$ cat src/rtl/pulse_ctrl_pkg.sv
// pulse_ctrl_pkg
//   Shared definitions for the toggle-encoded pulse schedulers:
//   - pulse_state_e     : arbiter state encoding (ARM, IDLE, WAIT_RET, GAP)
//   - PULSE_MIN_GAP     : default idle cycles after each completed issue
//   - PULSE_RET_TIMEOUT : default cycles allowed for splitter returns
//   - tgl_edge()        : one toggle-encoded pulse = any change of level
`timescale 1ps/100fs
package pulse_ctrl_pkg;

   typedef enum logic [1:0] {
      ARM      = 2'd0,
      IDLE     = 2'd1,
      WAIT_RET = 2'd2,
      GAP      = 2'd3
   } pulse_state_e;

   localparam int PULSE_MIN_GAP     = 2;
   localparam int PULSE_RET_TIMEOUT = 8;

   // A pulse on a toggle-encoded line is any difference from the last sampled level.
   function automatic logic tgl_edge(input logic cur, input logic prev);
      return cur ^ prev;
   endfunction

endpackage

$ cat src/rtl/splitter_pulse_arbiter_rr_pick.sv
// rr_pick
//   Combinational round-robin selector. Returns the first set bit of 'mask'
//   at or after index 'ptr', wrapping at N.
//   Ports:
//     mask   [N-1:0]    : candidate bits (1 = has work)
//     ptr    [ID_W-1:0] : starting index of the search, 0..N-1
//     winner [ID_W-1:0] : selected index (0 when nothing is valid)
//     valid             : at least one candidate bit is set
`timescale 1ps/100fs
module rr_pick #(
   parameter int N    = 4,
   parameter int ID_W = 2
) (
   input  logic [N-1:0]    mask,
   input  logic [ID_W-1:0] ptr,
   output logic [ID_W-1:0] winner,
   output logic            valid
);

   // Scan offsets 0..N-1 from the pointer; the first hit wins.
   always_comb begin
      logic [ID_W:0] idx_s;
      winner = {ID_W{1'b0}};
      valid  = 1'b0;
      idx_s  = {(ID_W+1){1'b0}};
      for (int off = 0; off < N; off++) begin
         idx_s = {1'b0, ptr} + (ID_W+1)'(off);
         // ptr < N and off < N, so one subtraction is enough to wrap.
         if (idx_s >= (ID_W+1)'(N)) begin
            idx_s = idx_s - (ID_W+1)'(N);
         end else begin
            idx_s = idx_s;
         end
         if (!valid && mask[idx_s[ID_W-1:0]]) begin
            valid  = 1'b1;
            winner = idx_s[ID_W-1:0];
         end else begin
            valid  = valid;
            winner = winner;
         end
      end
   end

endmodule

$ cat src/rtl/splitter_pulse_arbiter.sv
// splitter_pulse_arbiter
//   Shares one splitter between NUM_REQ toggle-encoded requesters. Request
//   pulses are counted per requester and issued one at a time, round-robin,
//   as a toggle on split_in. Each issue waits for one pulse on both splitter
//   outputs (or a timeout), then MIN_GAP idle cycles before the next issue.
//   Ports:
//     clk, rst_n          : clock (rising edge), async active-low reset
//     req_tgl[NUM_REQ]    : toggle-encoded request pulses
//     split_out1/2        : toggle returns from the splitter outputs
//     split_in            : toggle drive to the splitter input
//     grant_id            : requester served by the most recent issue
//     busy                : high whenever the state is not IDLE
//     err_overflow        : sticky, request lost at a saturated counter
//     err_timeout         : sticky, returns incomplete after RET_TIMEOUT
//     err_spurious        : sticky, unexpected or duplicate return edge
`timescale 1ps/100fs
module splitter_pulse_arbiter
   import pulse_ctrl_pkg::*;
#(
   parameter int NUM_REQ     = 4,
   parameter int CNT_W       = 3,
   parameter int MIN_GAP     = PULSE_MIN_GAP,
   parameter int RET_TIMEOUT = PULSE_RET_TIMEOUT
) (
   input  logic                       clk,
   input  logic                       rst_n,
   input  logic [NUM_REQ-1:0]         req_tgl,
   input  logic                       split_out1,
   input  logic                       split_out2,
   output logic                       split_in,
   output logic [$clog2(NUM_REQ)-1:0] grant_id,
   output logic                       busy,
   output logic                       err_overflow,
   output logic                       err_timeout,
   output logic                       err_spurious
);

   localparam int ID_W  = $clog2(NUM_REQ);
   localparam int GAP_W = (MIN_GAP > 1) ? $clog2(MIN_GAP) : 1;
   localparam int TMO_W = (RET_TIMEOUT > 1) ? $clog2(RET_TIMEOUT) : 1;
   localparam int GAP_LAST_I = (MIN_GAP > 0) ? (MIN_GAP - 1) : 0;

   localparam logic [CNT_W-1:0] CNT_SAT  = {CNT_W{1'b1}};
   localparam logic [CNT_W-1:0] CNT_ONE  = CNT_W'(1'b1);
   localparam logic [GAP_W-1:0] GAP_LAST = GAP_W'(GAP_LAST_I);
   localparam logic [TMO_W-1:0] TMO_LAST = TMO_W'(RET_TIMEOUT - 1);

   pulse_state_e state_r, state_nxt_s;

   logic [NUM_REQ-1:0] req_prev_r;
   logic               out1_prev_r, out2_prev_r;
   logic [NUM_REQ-1:0] req_edge_s;
   logic               ret1_edge_s, ret2_edge_s;

   logic [CNT_W-1:0]   cnt_r     [NUM_REQ];
   logic [CNT_W-1:0]   cnt_nxt_s [NUM_REQ];
   logic [NUM_REQ-1:0] nz_mask_s;
   logic [NUM_REQ-1:0] dec_s;
   logic               ovf_set_s;

   logic [ID_W-1:0]    ptr_r;
   logic [ID_W-1:0]    win_s;
   logic               win_valid_s;
   logic               issue_s;

   logic               flag1_r, flag2_r, flag1_nxt_s, flag2_nxt_s;
   logic [TMO_W-1:0]   tmo_r, tmo_nxt_s;
   logic [GAP_W-1:0]   gap_r, gap_nxt_s;
   logic               spur_set_s, tmo_set_s;

   logic               split_in_r;
   logic [ID_W-1:0]    grant_id_r;
   logic               busy_r;
   logic               err_overflow_r, err_timeout_r, err_spurious_r;

   assign split_in     = split_in_r;
   assign grant_id     = grant_id_r;
   assign busy         = busy_r;
   assign err_overflow = err_overflow_r;
   assign err_timeout  = err_timeout_r;
   assign err_spurious = err_spurious_r;

   // Edge detection; ARM only primes the previous-value registers, so any
   // level present when reset releases is never mistaken for a pulse.
   always_comb begin
      req_edge_s  = {NUM_REQ{1'b0}};
      ret1_edge_s = 1'b0;
      ret2_edge_s = 1'b0;
      if (state_r != ARM) begin
         for (int i = 0; i < NUM_REQ; i++) begin
            req_edge_s[i] = tgl_edge(req_tgl[i], req_prev_r[i]);
         end
         ret1_edge_s = tgl_edge(split_out1, out1_prev_r);
         ret2_edge_s = tgl_edge(split_out2, out2_prev_r);
      end else begin
         req_edge_s  = {NUM_REQ{1'b0}};
         ret1_edge_s = 1'b0;
         ret2_edge_s = 1'b0;
      end
   end

   // Previous-value registers for all toggle inputs, loaded every cycle.
   always_ff @(posedge clk or negedge rst_n) begin
      if (!rst_n) begin
         req_prev_r  <= {NUM_REQ{1'b0}};
         out1_prev_r <= 1'b0;
         out2_prev_r <= 1'b0;
      end else begin
         req_prev_r  <= req_tgl;
         out1_prev_r <= split_out1;
         out2_prev_r <= split_out2;
      end
   end

   // Nonzero mask of the pending counters feeds the round-robin picker.
   always_comb begin
      nz_mask_s = {NUM_REQ{1'b0}};
      for (int i = 0; i < NUM_REQ; i++) begin
         nz_mask_s[i] = |cnt_r[i];
      end
   end

   rr_pick #(
      .N    (NUM_REQ),
      .ID_W (ID_W)
   ) u_rr_pick (
      .mask   (nz_mask_s),
      .ptr    (ptr_r),
      .winner (win_s),
      .valid  (win_valid_s)
   );

   // Pending counter update: increment on request edge, decrement on issue,
   // both together cancel; a request at saturation is dropped and flagged.
   always_comb begin
      ovf_set_s = 1'b0;
      dec_s     = {NUM_REQ{1'b0}};
      for (int i = 0; i < NUM_REQ; i++) begin
         cnt_nxt_s[i] = cnt_r[i];
         dec_s[i]     = issue_s && (win_s == ID_W'(i));
         if (req_edge_s[i] && !dec_s[i]) begin
            if (cnt_r[i] == CNT_SAT) begin
               ovf_set_s = 1'b1;
            end else begin
               cnt_nxt_s[i] = cnt_r[i] + CNT_ONE;
            end
         end else if (dec_s[i] && !req_edge_s[i]) begin
            cnt_nxt_s[i] = cnt_r[i] - CNT_ONE;
         end else begin
            cnt_nxt_s[i] = cnt_r[i];
         end
      end
   end

   // Pending counter registers.
   always_ff @(posedge clk or negedge rst_n) begin
      if (!rst_n) begin
         for (int i = 0; i < NUM_REQ; i++) begin
            cnt_r[i] <= {CNT_W{1'b0}};
         end
      end else begin
         for (int i = 0; i < NUM_REQ; i++) begin
            cnt_r[i] <= cnt_nxt_s[i];
         end
      end
   end

   // Next-state and control decode for the issue / return / gap sequence.
   always_comb begin
      state_nxt_s = state_r;
      issue_s     = 1'b0;
      flag1_nxt_s = flag1_r;
      flag2_nxt_s = flag2_r;
      tmo_nxt_s   = tmo_r;
      gap_nxt_s   = gap_r;
      spur_set_s  = 1'b0;
      tmo_set_s   = 1'b0;
      case (state_r)
         ARM: begin
            state_nxt_s = IDLE;
         end
         IDLE: begin
            spur_set_s = ret1_edge_s | ret2_edge_s;
            if (win_valid_s) begin
               issue_s     = 1'b1;
               flag1_nxt_s = 1'b0;
               flag2_nxt_s = 1'b0;
               tmo_nxt_s   = {TMO_W{1'b0}};
               state_nxt_s = WAIT_RET;
            end else begin
               state_nxt_s = IDLE;
            end
         end
         WAIT_RET: begin
            // Only the first edge per output is a valid return.
            spur_set_s  = (ret1_edge_s & flag1_r) | (ret2_edge_s & flag2_r);
            flag1_nxt_s = flag1_r | ret1_edge_s;
            flag2_nxt_s = flag2_r | ret2_edge_s;
            if ((flag1_nxt_s && flag2_nxt_s) || (tmo_r == TMO_LAST)) begin
               // Completion wins over a timeout landing in the same cycle.
               tmo_set_s = !(flag1_nxt_s && flag2_nxt_s);
               gap_nxt_s = {GAP_W{1'b0}};
               if (MIN_GAP == 0) begin
                  state_nxt_s = IDLE;
               end else begin
                  state_nxt_s = GAP;
               end
            end else begin
               tmo_nxt_s   = tmo_r + TMO_W'(1'b1);
               state_nxt_s = WAIT_RET;
            end
         end
         GAP: begin
            spur_set_s = ret1_edge_s | ret2_edge_s;
            if (gap_r == GAP_LAST) begin
               state_nxt_s = IDLE;
            end else begin
               gap_nxt_s   = gap_r + GAP_W'(1'b1);
               state_nxt_s = GAP;
            end
         end
         default: begin
            state_nxt_s = ARM;
         end
      endcase
   end

   // FSM state register.
   always_ff @(posedge clk or negedge rst_n) begin
      if (!rst_n) begin
         state_r <= ARM;
      end else begin
         state_r <= state_nxt_s;
      end
   end

   // Sequencing registers: return flags, timeout and gap counters, pointer.
   always_ff @(posedge clk or negedge rst_n) begin
      if (!rst_n) begin
         flag1_r <= 1'b0;
         flag2_r <= 1'b0;
         tmo_r   <= {TMO_W{1'b0}};
         gap_r   <= {GAP_W{1'b0}};
         ptr_r   <= {ID_W{1'b0}};
      end else begin
         flag1_r <= flag1_nxt_s;
         flag2_r <= flag2_nxt_s;
         tmo_r   <= tmo_nxt_s;
         gap_r   <= gap_nxt_s;
         if (issue_s) begin
            ptr_r <= (win_s == ID_W'(NUM_REQ - 1)) ? {ID_W{1'b0}} : (win_s + ID_W'(1'b1));
         end else begin
            ptr_r <= ptr_r;
         end
      end
   end

   // Registered outputs: splitter drive, grant, busy and sticky error flags.
   always_ff @(posedge clk or negedge rst_n) begin
      if (!rst_n) begin
         split_in_r     <= 1'b0;
         grant_id_r     <= {ID_W{1'b0}};
         busy_r         <= 1'b0;
         err_overflow_r <= 1'b0;
         err_timeout_r  <= 1'b0;
         err_spurious_r <= 1'b0;
      end else begin
         if (issue_s) begin
            split_in_r <= ~split_in_r;
            grant_id_r <= win_s;
         end else begin
            split_in_r <= split_in_r;
            grant_id_r <= grant_id_r;
         end
         busy_r         <= (state_nxt_s != IDLE);
         err_overflow_r <= err_overflow_r | ovf_set_s;
         err_timeout_r  <= err_timeout_r  | tmo_set_s;
         err_spurious_r <= err_spurious_r | spur_set_s;
      end
   end

endmodule

$ cat config.mk
export PLATFORM = asap7
export DESIGN_NAME = splitter_pulse_arbiter
export DESIGN_NICKNAME = d
export VERILOG_FILES = /design/src/rtl/pulse_ctrl_pkg.sv /design/src/rtl/splitter_pulse_arbiter_rr_pick.sv /design/src/rtl/splitter_pulse_arbiter.sv
export SDC_FILE = /design/constraint.sdc
export NUM_CORES = 1
export LEC_CHECK = 0
export BUFFER_PORTS_ARGS = -buffer_cell BUFx3_ASAP7_75t_R
export CAP_MARGIN = 15
export CORE_AREA = 1 1 9.3 9.5
export CORNER = WC
export DETAILED_ROUTE_END_ITERATION = 7
export DIE_AREA = 0 0 10.3 10.5
export PLACE_DENSITY = 0.72
export SKIP_CTS_REPAIR_TIMING = 1
export SYNTH_ARGS = -nofsm -noshare
export SYNTH_HDL_FRONTEND = slang
export SYNTH_SLANG_ARGS = --single-unit
$ cat constraint.sdc
# times in ps, capacitances in fF
create_clock -name clk -period 550 [get_ports clk]
set_clock_uncertainty 20 [all_clocks]
set_input_delay 27.5 -clock clk [delete_from_list [all_inputs] [get_ports clk]]
set_output_delay 27.5 -clock clk [all_outputs]
set_load 0.5 [all_outputs]
==> results of run 1 <==
==> tightest hold or removal path, cell delays in order <==
cell	delay, ps
BUFx2	19
BUFx3	21
BUFx2	100
==> cells in the final DEF (no fill, tap or decap), drive strengths merged <==
| master | instances |
|---|---|
| BUF | 53 |
| DFFASRHQN | 34 |
| TIEHI | 34 |
| INV | 27 |
| AO21 | 14 |
| OR3 | 11 |
| OA21 | 9 |
| XNOR2 | 9 |
| AND3 | 8 |
| AND2 | 7 |
| OAI21 | 7 |
| AOI21 | 6 |
| XOR2 | 6 |
| AND4 | 6 |
| OAI22 | 5 |
| OR2 | 4 |
| NAND2 | 4 |
| NOR2 | 4 |
| OA31 | 4 |
| NAND3 | 3 |
| AO31 | 3 |
| AO22 | 3 |
| OA22 | 2 |
| AO32 | 2 |
| OA211 | 2 |
| NOR3 | 2 |
| AOI211 | 1 |
| OR4 | 1 |
| AND5 | 1 |
==> registers in the layout (all words and copies together) (netlist names) <==
| signal | count |
|---|---|
| flag2_r | 1 |
| err_overflow | 1 |
| cnt_r | 12 |
| err_spurious | 1 |
| state_r | 2 |
| split_in | 1 |
| tmo_r | 3 |
| out1_prev_r | 1 |
| flag1_r | 1 |
| gap_r | 1 |
| out2_prev_r | 1 |
| err_timeout | 1 |
| grant_id | 2 |
| req_prev_r | 4 |
| ptr_r | 2 |
==> synth_stat cells, drive strengths merged (5+ instances only) <==
cell type | instances | area [um^2]
AND3 | 8 | 0.831
AND4 | 6 | 0.642
XNOR2 | 9 | 1.49
AO21 | 14 | 1.25
OR3 | 11 | 0.991
OAI22 | 5 | 0.729
DFFASRHQN | 34 | 12.9
AND2 | 7 | 0.612
BUF | 9 | 1.12
AOI21 | 6 | 0.700
OAI21 | 7 | 0.816
OA21 | 9 | 0.919
XOR2 | 6 | 0.962
INV | 24 | 1.06
==> cell type report <==
class,count,share of cell area (%)
Tap cell,62,4.94
Multi-Input combinational cell,124,41.1
Tie cell,34,4.06
Inverter,24,2.91
Sequential cell,34,35.2
Clock buffer,5,0.995
Clock inverter,3,0.677
Timing Repair Buffer,48,10.1
==> cells by family after synthesis <==
family	share of synthesized area [%]
DFF	42.7
other	0.145
buffers and inverters	7.25
xor gates and xnor gates	8.12
AOI/OAI and AO/OA	24.3
and+or+nand+nor	17.5
==> worst max path at each step <==
| stage | start | depth (start not counted) | slack (ps) | end |
|---|---|---|---|---|
| after floorplan | cnt_r[7] | 7 | 67 | cnt_r[1] |
| after global placement | cnt_r[0] | 6 | 58 | cnt_r[7] |
| after detailed placement | ptr_r[1] | 6 | 56 | cnt_r[7] |
| after CTS | ptr_r[1] | 6 | 47 | cnt_r[7] |
| after global routing | cnt_r[8] | 6 | 31 | cnt_r[1] |
| final | ptr_r[1] | 6 | 46 | cnt_r[7] |
==> through the flow <==
step / cells / util [%] / hold slack [ps]
finish: 334 / 53.0 / 6.04
CTS: 308 / 50.2 / -84.8
detailed placement: 300 / 49.3 / 14.8
floorplan: 225 / - / -20.7
global route: 334 / 53.0 / 10.6
global placement: 300 / 49.3 / 14.5
==> metal layers <==
layer	global-route usage, %	vias to the layer above	share of wire [%]
M1	-	782	-
M2	11.4	1118	38
M3	12.2	86	54
M4	1.95	14	6.4
M5	1.79	0	2.3
M6	0	0	0
M7	0	-	0
==> report_power, final <==
part	switching (W)	internal, W	leakage [nW]
sequential	0.0000230	0.0000825	88.2
combinational	0.0000819	0.0000835	230
clock	0.0000211	0.00000945	8.60
total	0.000126	0.000175	327
==> impl_metrics.tcl, run 1 <==
set metrics [dict create \
    outcome "completed" \
    wl_m3_um 261 \
    path_delay_family "simple AND/OR/NAND/NOR gates" \
    ant_nets 0 \
    rr_startpoint "ptr_r[1]" \
    nFillCells 344 \
    syn_area_per_cell_um2 0.157 \
    cts_buffers 5 \
    clk_latency_ps 79 \
    root_buffer "BUFx2" \
    fin_crit_sh_pct 91.7 \
    p_per_area_nw_per_um2 8240 \
    wl_per_cell_um 1.46 \
    required_ps 582 \
    rows 31 \
    r2r_slack_ps 46 \
    reg2regPathDepth 6 \
    wl_um 487 \
    post-dp-hpwl_um 360 \
    fmaxAchievable_mhz 1980 \
    die_width_um 10.3 \
    hold_viol_final 0 \
    ys_seq_area_share_pct 42.7 \
    cp_max_fo 10 \
    ioPinCount 15 \
    slew_viol_final 0 \
    core_region_area_um2 69.2 \
    wirelength_m2_um 183 \
    cts_buffer_depth 2 \
    grt_pass1_wl_um 795 \
    start_util_pct 43.6 \
    finalSetupViolCount 0 \
    final_nets 279 \
    dr_total_vias 2000 \
    yosysUniqueCellTypes 40 \
    ys_warn_count 1 \
    grt-ovfl-total 0 \
    arrival_ps 536 \
    critPathCaptureType "flop" \
    drtIter0Drc 27 \
    ys_seq_elements 34 \
    clk_pin_slew_ps 54 \
    firstDrtPassIters 3 \
    cap_violations 0 \
    grt_max_degree 35 \
    cp_slowest_cell "DFFASRHQNx1" \
    grt_use_total_pct 5.63 \
    dieArea_um2 108 \
    multiInputGateArea_um2 15.1 \
    area_growth_pct 21.4 \
    fin_ws_ps 45.7 \
    vias_per_cell 5.99 \
    grt_pass1_vias 1846 \
    route.m4.wl_um 31 \
    post_dp_cell_area_um2 34.1 \
    htree_levels 2 \
    setup_tns_ps 0 \
    syn_area_um2 30.2 \
    worst_setup_path_start_kind "flop" \
    place_congestion 0.544 \
    die_y_um 10.5 \
    period_needed_ps 504 \
    cts_tree "built" \
    min_path_type "in2async" \
    drc 0 \
    p_leak_nw 327 \
    dp_slack_ps 56.1 \
    r2r-end "cnt_r[7]" \
    cts_num_sinks 34 \
    fin_area_um2 36.6 \
    io_buffers 14 \
    synthArstFlopShare_pct 100 \
    total_power_w 0.000302 \
    synthFlopType "DFFASRHQNx1" \
    synth_cells 192 \
    register_area_um2 12.9 \
    cp_slowest_stage_delay_ps 132 \
    maxSlewHeadroom_pct 28.3 \
    diodes 0 \
    grt_setup_unrepaired "false" \
    post_route_cells_drive_above_1_share_pct 40.4 \
    worst_pin_slew_ps 229 \
    vdd_drop_max_mv 1.84 \
    cp_cell_sequence "AND4x1, AOI211x1, NOR3x1, AND4x2, AO22x2, XNOR2x1" \
    criticalPathCategory "reg2reg" \
    worst-path-buf-inv 0 \
]
No activity file was read; power rests on OpenSTA's default activity.
==> run 2: changes to the inputs <==
ABC_AREA = 1   (was not set)
ABC_CLOCK_PERIOD_IN_PS = 550   (was not set)
CELL_PAD_IN_SITES_DETAIL_PLACEMENT = 1   (was not set)
CELL_PAD_IN_SITES_GLOBAL_PLACEMENT = 2   (was not set)
CORE_AREA = 1 1 10.3 10.5   (was 1 1 9.3 9.5)
DIE_AREA = 0 0 11.3 11.5   (was 0 0 10.3 10.5)
PLACE_DENSITY = 0.89   (was 0.72)
==> run 2 against run 1 <==
  * Clock-buffer cell count rose by 1
  * The flow now finishes with violations (negative setup slack)
  * Critical path type unchanged
  * Wire length increased by 55%
  * Sequential cell count is the same
  * Hold slack better by 1.7 ps
  * Total power increased by 77%
==> impl_metrics.tcl, run 2 <==
set metrics [dict create \
    grt_pass1_vias 2545 \
    layout_common_cells "64 x BUFx2, 37 x INVx1, 34 x DFFASRHQNx1, 34 x TIEHIx1, 34 x BUFx3" \
    min_path_type "in2reg" \
    io_buffers 14 \
    yosys-top-cells-count "39 x INVx1, 34 x DFFASRHQNx1, 29 x NOR2x1" \
    area_growth_pct 33.7 \
    ant_nets 0 \
    rows 34 \
    total_power_w 0.000534 \
    yosysMostFrequentCell "INVx1" \
    htree_levels 2 \
    root_buffer "BUFx2" \
    finalSetupViolCount 13 \
    hold_slack_ps 7.77 \
    post-dp-hpwl_um 551 \
    yosys.area.top_type_share_pct 37.2 \
    period_needed_ps 610 \
    die_y_um 11.5 \
    p_leak_nw 454 \
    diodes 0 \
    cts_tree "built" \
    fin_ws_ps -59.7 \
    wl_um 753 \
    maxSlewHeadroom_pct 71.4 \
    cap_violations 0 \
    vdd_drop_max_mv 2.96 \
    synth_largest_area_cell "DFFASRHQNx1" \
    clk_pin_slew_ps 47 \
    dp_slack_ps -61.3 \
    ys_warn_count 1 \
    cp_max_fo 6 \
    grt_use_total_pct 6.69 \
    post_route_cells_drive_above_1_share_pct 39.4 \
    dr_total_vias 2633 \
    firstDrtPassIters 3 \
    final_nets 402 \
    arrival_ps 639 \
    synthArstFlopShare_pct 100 \
    vias_per_cell 5.71 \
    drc 0 \
    syn_area_per_cell_um2 0.133 \
    ys_seq_area_share_pct 37.2 \
    yosysUniqueCellTypes 31 \
    hold_viol_final 0 \
    grt-ovfl-total 0 \
    top_regs "cnt_r: 12 flops, req_prev_r: 4 flops, tmo_r: 3 flops" \
    outcome "finished with violations" \
    dieArea_um2 130 \
    worst_setup_path_start_kind "flop" \
    r2r_slack_ps -60 \
    largest_register_ffs 12 \
    setup_tns_ps -646 \
    die_width_um 11.3 \
    criticalPathCategory "reg2reg" \
    fin_crit_sh_pct 111 \
    required_ps 579 \
    worst_pin_slew_ps 91.4 \
    start_util_pct 40.9 \
    yosys-top-cells-area "DFFASRHQNx1 37%, OAI21x1 8.7%, NOR2x1 7.3%" \
    place_congestion 0.555 \
    clk_latency_ps 76 \
    cts_buffers 5 \
    failed_checks "negative setup slack" \
    p_per_area_nw_per_um2 11500 \
    regMostFlops "cnt_r" \
    critPathCaptureType "flop" \
    drtIter0Drc 21 \
    synthFlopType "DFFASRHQNx1" \
    grt_pass1_wl_um 1130 \
    ys_seq_elements 34 \
    syn_area_um2 34.7 \
    slew_viol_final 0 \
    grt_max_degree 35 \
    core_region_area_um2 84.8 \
    cts_buffer_depth 2 \
    cts_num_sinks 34 \
    synth_cells 260 \
    wl_per_cell_um 1.63 \
    final_common_cell "BUFx2" \
    ioPinCount 15 \
    fmaxAchievable_mhz 1640 \
    grt_setup_unrepaired "true" \
]
==> run 2: changes by cell type after synthesis, sizes merged, moves of 4 or more <==
cell,previous run,this run
BUF,9,4
OAI21,7,26
OR2,4,0
AOI21,6,18
NOR2,4,34
OAI22,5,1
AND2,7,11
OA31,4,0
INV,24,46
OA21,9,2
NAND2,4,32
==> run 2: kinds of logic (layout without fill, tap and decap cells) <==
kind of cell | Yosys count | count (layout) | synth area share [%]
other | 1 | 34 | 0.126
and+or+nand+nor | 100 | 100 | 28.1
xor gates and xnor gates | 14 | 14 | 6.56
DFF | 34 | 34 | 37.2
buffers and inverters | 50 | 150 | 8.32
AOI/OAI and AO/OA | 61 | 61 | 19.8
==> run 2: final cells by class <==
cell class,instances,area (um^2)
Fill cell,635,38.4
Multi-Input combinational cell,175,19.1
Sequential cell,34,12.9
Timing Repair Buffer,98,8.00
Inverter,46,2.39
Tap cell,68,1.98
Tie cell,34,1.49
Clock buffer,6,0.539
==> run 2: through the flow <==
step,cell area (um^2),utilization (%),cells
after floorplan,36.1,-,293
after global placement,43.1,50.8,426
after detailed placement,43.1,50.8,426
after CTS,43.6,51.5,432
after global routing,46.4,54.7,461
final,46.4,54.7,461
==> run 2: report_power, final <==
group / total (W) / leakage, nW / switching (W) / internal [W]
sequential: 0.0000983 / 84.4 / 0.0000141 / 0.0000841
combinational: 0.000406 / 361 / 0.000220 / 0.000185
clock: 0.0000300 / 8.02 / 0.0000180 / 0.0000121
==> run 2: final timing paths <==
path / startpoint / endpoint / cells after the start
max in group asynchronous: rst_n / cnt_r[2] / 5
max reg2reg: cnt_r[3] / cnt_r[8] / 15
max: cnt_r[3] / cnt_r[8] / 15
min reg2reg: gap_r / gap_r / 1
min in group asynchronous: rst_n / tmo_r[0] / 5
min: split_out2 / out2_prev_r / 4
==> run 2: layer usage <==
layer	up-vias	routed length (um)	GRT usage, %
M1	1051	-	-
M2	1479	279	14.7
M3	91	418	14.6
M4	12	42	1.58
M5	0	13	1.55
M6	0	0	0
M7	-	0	0
==> run 2: worst max-delay path, stage by stage (launching register included) <==
cell and delay (ps):
DFFASRHQNx1 108, NAND2x1 49, OAI21x1 33, BUFx3 36, AOI21x1 22, NOR2x1 34, INVx2 23, NOR2x1 20
OAI21x1 30, AOI21x1 41, AOI21x1 47, BUFx3 45, NAND2x1 17, OAI21x1 15, AOI21x1 25, NOR2x2 15
==> run 3: changes to the inputs <==
REMOVE_ABC_BUFFERS = 1   (was not set)
==> run 3 against run 2 <==
  * The flow still finishes with violations (negative setup slack)
  * Final cell count up 2.4%
  * Via count down 0.91%
  * Sequential power about the same
  * Sequential cell count unchanged
  * Combinational power up 2%
  * Design area up 1.6%
  * Hold slack worse by 3.7 ps
  * Wire length down 5.2%
  * Die area unchanged
  * Largest cell class unchanged
  * Highest routed layer unchanged
==> impl_metrics.tcl, run 3 (same netlist as run 2, synthesis figures left out) <==
set metrics [dict create \
    die_width_um 11.3 \
    drc 0 \
    grt_pass1_wl_um 1100 \
    rr_startpoint "ptr_r[0]" \
    cts_num_sinks 34 \
    largest_register_ffs 12 \
    grt_use_total_pct 6.54 \
    fmaxAchievable_mhz 1630 \
    top_regs "cnt_r: 12 flops, req_prev_r: 4 flops, tmo_r: 3 flops" \
    cap_violations 0 \
    p_per_area_nw_per_um2 11700 \
    wl_per_cell_um 1.51 \
    diodes 0 \
    layout_common_cells "79 x BUFx2, 38 x INVx1, 34 x DFFASRHQNx1, 34 x TIEHIx1, 31 x BUFx3" \
    root_buffer "BUFx2" \
    clk_pin_slew_ps 51 \
    htree_levels 2 \
    firstDrtPassIters 3 \
    dr_total_vias 2609 \
    cp_max_fo 7 \
    die_y_um 11.5 \
    dieArea_um2 130 \
    vdd_drop_max_mv 3.03 \
    place_congestion 0.541 \
    wirelength_m2_um 277 \
    start_util_pct 40.9 \
    hold_viol_final 0 \
    core_region_area_um2 84.8 \
    finalSetupViolCount 13 \
    ioPinCount 15 \
    fin_ws_ps -63.0 \
    critPathCaptureType "flop" \
    crit_path_start "ptr_r[0]" \
    grt-ovfl-total 0 \
    area_growth_pct 35.9 \
    min-delay-start "req_tgl[0]" \
    final_common_cell "BUFx2" \
    top_layer_used "M5" \
    worst_setup_path_start_kind "flop" \
    ant_nets 0 \
    multiInputGateArea_um2 19.1 \
    cts_buffer_depth 2 \
    wl_um 714 \
    io_buffers 14 \
    vias_per_cell 5.53 \
    cts_buffers 5 \
    final_nets 411 \
    slew_viol_final 0 \
    wl_m3_um 395 \
    worst_pin_slew_ps 233 \
    maxSlewHeadroom_pct 27.2 \
    grt_pass1_vias 2460 \
    post_route_cells_drive_above_1_share_pct 40.6 \
    register_area_um2 12.9 \
    nFillCells 651 \
    setup_tns_ps -677 \
    criticalPathCategory "reg2reg" \
    grt_setup_unrepaired "true" \
    drtIter0Drc 28 \
    fin_crit_sh_pct 111 \
    outcome "finished with violations" \
    arrival_ps 643 \
    period_needed_ps 613 \
    fin_util_pct 55.6 \
    clk_latency_ps 77 \
    required_ps 580 \
    grt_max_degree 35 \
    min_path_type "in2reg" \
    failed_checks "negative setup slack" \
    post-dp-hpwl_um 546 \
    regMostFlops "cnt_r" \
    rows 34 \
    cts_tree "built" \
    route.m4.wl_um 27 \
    p_leak_nw 461 \
]
## run 3: changes by cell type in the layout (fill, tap and decap cells not counted)
cell,change
NOR2x2,-1
AND2x2,-2
AND2x4,+2
BUFx10,+1
BUFx3,-3
NOR2x1,+1
BUFx4f,+1
BUFx6f,-3
INVx2,-1
BUFx2,+15
INVx1,+1
## run 3: layout make-up
cell class              count  area share, %
multi-input cells         175           40.6
tie cells                  34           3.16
well taps                  68           4.21
inverters                  46           5.04
flip-flops and latches     34           27.4
clock buffers               8           1.73
repair buffers            107           17.9
## run 3: power breakdown
part           total (W)  internal (W)  switching (W)  leakage, nW
logic           0.000415      0.000193       0.000221          363
registers      0.0000980     0.0000841      0.0000138         84.4
clock network  0.0000384     0.0000193      0.0000190         13.2
## run 3: routing by layer
metal  track usage [%]  vias up
M7                   0        -
M1                   -     1069
M2                13.9     1459
M6                   0        0
M3                14.2       67
M4                1.67       14
M5                1.93        0
## run 3: path summary, 6_finish.rpt
check / to / slack, ps / depth (start not counted)
worst max-delay path: cnt_r[9] / -63 / 15
worst min-delay path: req_prev_r[0] / 4 / 4
worst max register to register: cnt_r[9] / -63 / 15
worst min register to register: gap_r / 65 / 1
max in group asynchronous: cnt_r[0] / 442 / 3
min in group asynchronous: gap_r / 9 / 3
## run 3: critical path: stages, from the launching register on
cell,delay [ps]
DFFASRHQNx1,101
BUFx6f,46
INVx11,15
OAI21x1,19
BUFx3,35
AND2x4,30
NAND2x2,24
NOR2x1,28
BUFx3,32
NAND2x1,19
AOI21x1,18
NOR3x1,42
AOI21x1,34
NAND3x1,36
NAND2x1,30
XOR2x2,55
## run 3: through the flow
stage | total power (W) | worst slack, ps | instance area (um^2) | std cells | hold slack (ps)
2_1_floorplan | 0.000376 | -178 | 35.6 | 289 | -20.7
3_3_place_gp | 0.000475 | -53.9 | 43.0 | 427 | 13.6
3_5_place_dp | 0.000481 | -66.2 | 43.0 | 427 | 13.8
4_1_cts | 0.000519 | -75.0 | 43.9 | 435 | -79.6
5_1_grt | 0.000575 | -86.6 | 47.1 | 472 | -0.190
6_report | 0.000551 | -63.0 | 47.1 | 472 | 4.05
